--- src/rtl/mem_port_arbiter_pkg.sv ---
// Shared definitions for the single-port RAM arbiter and neighbouring memory blocks.
package mem_port_arbiter_pkg;

    localparam int unsigned MEM_ADDR_W = 8;
    localparam int unsigned MEM_DATA_W = 32;

    localparam logic [1:0] OWN_NONE = 2'd0;
    localparam logic [1:0] OWN_I    = 2'd1;
    localparam logic [1:0] OWN_D    = 2'd2;

endpackage

--- src/rtl/mem_port_arbiter_starve_counter.sv ---
// Saturating up-counter with synchronous zero and asynchronous clear.
module mem_port_arbiter_starve_counter #(
    parameter int unsigned   W       = 4,
    parameter logic [W-1:0]  MAX_VAL = '1
) (
    input  logic         clock,
    input  logic         clear,
    input  logic         zero,
    input  logic         inc,
    output logic [W-1:0] count
);

    always_ff @(posedge clock or posedge clear) begin
        if (clear) begin
            count <= '0;
        end else if (zero) begin
            count <= '0;
        end else if (inc && (count != MAX_VAL)) begin
            count <= count + 1'b1;
        end
    end

endmodule

--- src/rtl/mem_port_arbiter.sv ---
// Two-port (fetch/data) arbiter onto one synchronous single-port RAM.
module mem_port_arbiter
    import mem_port_arbiter_pkg::*;
#(
    parameter int unsigned ADDR_W   = MEM_ADDR_W,
    parameter int unsigned DATA_W   = MEM_DATA_W,
    parameter int unsigned MAX_WAIT = 3,
    parameter int unsigned PERF_W   = 16
) (
    input  logic              clock,
    input  logic              clear,
    input  logic              i_req,
    input  logic [ADDR_W-1:0] i_addr,
    output logic              i_gnt,
    output logic              i_rvalid,
    output logic [DATA_W-1:0] i_rdata,
    input  logic              d_req,
    input  logic              d_we,
    input  logic [ADDR_W-1:0] d_addr,
    input  logic [DATA_W-1:0] d_wdata,
    output logic              d_gnt,
    output logic              d_rvalid,
    output logic [DATA_W-1:0] d_rdata,
    output logic [ADDR_W-1:0] mem_addr,
    output logic [DATA_W-1:0] mem_din,
    output logic              mem_wren,
    input  logic [DATA_W-1:0] mem_dout,
    output logic [PERF_W-1:0] perf_conflicts
);

    localparam int unsigned STARVE_W = 4;

    logic [STARVE_W-1:0] starveCnt;
    logic                starveFull;
    logic                iWait;
    logic [1:0]          owner;
    logic [1:0]          ownerNext;
    logic [DATA_W-1:0]   iHold;
    logic [DATA_W-1:0]   dHold;

    // Data wins conflicts until fetch has been denied MAX_WAIT cycles in a row.
    always_comb begin
        starveFull = (starveCnt == STARVE_W'(MAX_WAIT));
        i_gnt      = !clear && i_req && (!d_req || starveFull);
        d_gnt      = !clear && d_req && !(i_req && starveFull);
        iWait      = i_req && !i_gnt;
    end

    always_comb begin
        mem_addr = d_gnt ? d_addr : i_addr;
        mem_din  = d_gnt ? d_wdata : '0;
        mem_wren = d_gnt && d_we;
    end

    mem_port_arbiter_starve_counter #(
        .W       (STARVE_W),
        .MAX_VAL (STARVE_W'(MAX_WAIT))
    ) u_starve (
        .clock (clock),
        .clear (clear),
        .zero  (!iWait),
        .inc   (iWait),
        .count (starveCnt)
    );

    mem_port_arbiter_starve_counter #(
        .W       (PERF_W),
        .MAX_VAL ('1)
    ) u_perf (
        .clock (clock),
        .clear (clear),
        .zero  (1'b0),
        .inc   (i_req && d_req),
        .count (perf_conflicts)
    );

    // Hold registers keep the last response visible while the pipeline stalls.
    always_ff @(posedge clock or posedge clear) begin
        if (clear) begin
            owner <= OWN_NONE;
            iHold <= '0;
            dHold <= '0;
        end else begin
            owner <= ownerNext;
            if (owner == OWN_I) iHold <= mem_dout;
            if (owner == OWN_D) dHold <= mem_dout;
        end
    end

    always_comb begin
        ownerNext = OWN_NONE;
        if (i_gnt) begin
            ownerNext = OWN_I;
        end else if (d_gnt && !d_we) begin
            ownerNext = OWN_D;
        end
    end

    always_comb begin
        i_rvalid = (owner == OWN_I);
        d_rvalid = (owner == OWN_D);
        i_rdata  = i_rvalid ? mem_dout : iHold;
        d_rdata  = d_rvalid ? mem_dout : dHold;
    end

endmodule
--- config.mk ---
export PLATFORM = asap7
export DESIGN_NAME = mem_port_arbiter
export DESIGN_NICKNAME = d
export VERILOG_FILES = /design/src/rtl/mem_port_arbiter_pkg.sv /design/src/rtl/mem_port_arbiter_starve_counter.sv /design/src/rtl/mem_port_arbiter.sv
export SDC_FILE = /design/constraint.sdc
export NUM_CORES = 1
export LEC_CHECK = 0
export ABC_AREA = 0
export ABC_CLOCK_PERIOD_IN_PS = 720
export BUFFER_PORTS_ARGS = -buffer_cell BUFx3_ASAP7_75t_R
export CAP_MARGIN = 10
export CORE_ASPECT_RATIO = 1.25
export CORE_MARGIN = 1
export CORE_UTILIZATION = 30
export CORNER = BC
export CTS_BUF_LIST = BUFx16f_ASAP7_75t_R
export DETAILED_ROUTE_END_ITERATION = 6
export GPL_TIMING_DRIVEN = 0
export PLACE_DENSITY = 0.59
export REMOVE_ABC_BUFFERS = 1
export SLEW_MARGIN = 20
export SYNTH_ARGS = -nofsm -noshare
export SYNTH_HDL_FRONTEND = slang
export SYNTH_SLANG_ARGS = --single-unit
--- constraint.sdc ---
# times in ps, capacitances in fF
create_clock -name clock -period 720 [get_ports clock]
set_input_delay 72 -clock clock [delete_from_list [all_inputs] [get_ports clock]]
set_output_delay 72 -clock clock [all_outputs]
set_load 10 [all_outputs]
==> reports/results.ini <==
[synthesis]
syn_inst=376
yosys.area.top_type=DFFASRHQNx1
seq_area_frac_synth=0.557
post-synth-top-count-cell=DFFASRHQNx1
async_reset_ff_frac=1.00
syn_avg_cell_area_um2=0.156
synth_common_cells=DFFASRHQNx1 (86), AO21x1 (78), NOR2x1 (68)
yosysWarnings=1
ys.flop_type=DFFASRHQNx1
netlist_top_cells_area=DFFASRHQNx1 (56%), AO21x1 (12%), NOR2x1 (10%)
synth_top_area_share=0.557
ys_seq_elements=86
synth_cell_types=25
syn-cell-area_um2=58.6

[clocking]
cts-htree-levels=3
cts_sinks=86
clk_latency_ps=39
tritoncts=built
cts_inserted_buffers=9
clock-root-buffer=BUFx16f
post_cts_resized=0
cts_buffer_depth=2
cts.reportedPaths.clkPinSlew_ps=10
postCtsSetupRepairBufs=0
cts_hold_buf=0

[timing]
tns_ps=0
clock_skew_ps=3.48
period_minus_slack_ps=398
fmax_mhz=2510
setup_violations=0
holdWs_ps=47.6
fin_ws_ps=322
drv_slew=0
worst_pin_slew_ps=191
grt_setup_unrepaired=false
period_share=0.553
finalHoldViolCount=0
slew-limit-headroom=0.404

[cells_and_area]
antennaDiodeCount=0
layout-drive-gt1-share=0.444
stdcell_area_um2=88.3
area_delta_synth_final_pct=50.8
final_nets=751

[setup_path]
path_cells=BUFx3, INVx2, NAND2x1, NOR2x1, AND2x2, BUFx3
r2r_setup_slack_ps=465
endpoint_kind=output port
cp_slowest_stage_delay_ps=86
cp_max_fo=43
critPathSlowestCell=NOR2x1
crit_required_ps=648
crit_top_cell=BUFx3
crit_type=in2out
cp-start-kind=input port
cp.arrival_ps=326

[detailed_routing]
vias=4586
vias_per_cell=5.84
final_antenna_net_count=0
totalWireLength_mm=1.44
drc=0
wl_m3_um=664
wl_m2_um=508
drtPass1Iterations=3
dr_wl_m4_um=179
drtIter0Drc=88
wire_per_inst_um=1.83

[power]
peakVddDrop_uv=2410
total_power_uw=738
p_per_area_nw_per_um2=8360
power_leakage_uw=0.0466

[place]
gp_congestion=0.570
placed_area_um2=83.6
io_buffer_count=209
dp_slack_ps=325
dp_hpwl_mm=1.15

[die]
initial_core_util=0.306
io_pins=210
num_rows=57
die_area_um2=255
core_um2=191
die_w_um=14.5
die_h_um=17.6

[worst_hold_path]
hold_path.class=reg2reg

[flow_run]
drv_cap=0

[global_routing]
overflow=0
first_global_vias=4491
grt_usage=0.0687
grt_first_pass_wirelength_mm=2.25
grt_max_degree=66

[outcome]
status=completed

cell families (layout without fill, tap and decap cells):
family                    Yosys count  in the layout  share of synthesized area
and+or+nand+nor                   137            137                      0.211
AOI/OAI and AO/OA                  96             96                      0.152
DFF                                86             86                      0.557
buffers and inverters              43            253                     0.0436
xor gates and xnor gates           13             13                     0.0364
other                               1             86                   0.000747
worst max-delay path, delay by kind of cell:
family | cells | cell delay, ps
buf+inv | 3 | 68
simple gates | 3 | 170
state kept, by name, indices dropped and copies added, names as in the netlist:
name,count
dHold,32
iHold,32
owner,2
u_perf.count,16
u_starve.count,4
final timing paths:
kind,start,to,depth (start not counted)
worst max-delay path,clear,mem_din[30],6
worst min-delay path,u_perf.count[12]$_DFFE_PP0P_,u_perf.count[12]$_DFFE_PP0P_,2
worst max register to register,u_starve.count[1]$_DFFE_PP0P_,owner[1]$_DFF_PP0_,4
worst min register to register,u_perf.count[12]$_DFFE_PP0P_,u_perf.count[12]$_DFFE_PP0P_,2
max in group asynchronous,clear,dHold[4]$_DFF_PP0_,3
min in group asynchronous,clear,u_perf.count[15]$_DFFE_PP0P_,2
layout make-up:
| cell class | instances | area (µm²) |
|---|---|---|
| clock inverter | 7 | 1.11 |
| sequential | 86 | 32.6 |
| timing repair buffer | 215 | 20.2 |
| inverter | 22 | 0.977 |
| tap | 114 | 3.32 |
| tie | 86 | 3.76 |
| fill | 959 | 103 |
| multi-input combinational | 246 | 23.4 |
| clock buffer | 9 | 2.89 |
layer usage:
layer	share of wire	global-route usage
M3	0.46	0.131
M4	0.12	0.0380
M5	0.057	0.0303
M2	0.35	0.140
M6	0	0
M7	0	0
metrics by stage:
step | utilization | cells
2_1_floorplan | - | 440
3_3_place_gp | 0.431 | 763
3_5_place_dp | 0.438 | 767
4_1_cts | 0.459 | 783
5_1_grt | 0.462 | 785
6_report | 0.462 | 785
power breakdown:
| part | switching (µW) | internal [µW] | leakage [µW] |
|---|---|---|---|
| logic | 205 | 115 | 0.0333 |
| clock network | 83.9 | 121 | 0.00347 |
| registers | 21.6 | 193 | 0.00974 |
| total | 310 | 428 | 0.0466 |
cells in the final DEF (no fill, tap or decap):
cell type	count
INVx4	2
XNOR2x2	9
OAI21x1	3
AND4x1	2
OR2x2	3
NAND2x1	5
TIEHIx1	86
NAND3x1	1
XNOR2x1	3
OA211x2	2
BUFx16f	15
AOI211x1	2
XOR2x2	1
OR5x1	1
OR4x1	5
INVx5	2
CKINVDCx6p67	1
NOR2x1	67
INVx2	2
CKINVDCx5p33	1
BUFx3	209
NOR3x1	2
NOR2x2	1
AND3x1	3
AND2x2	38
OA21x2	11
AO21x1	78
OR3x2	1
INVx1	21
OR3x1	8
DFFASRHQNx1	86
Power figures use the tool's default switching activity.
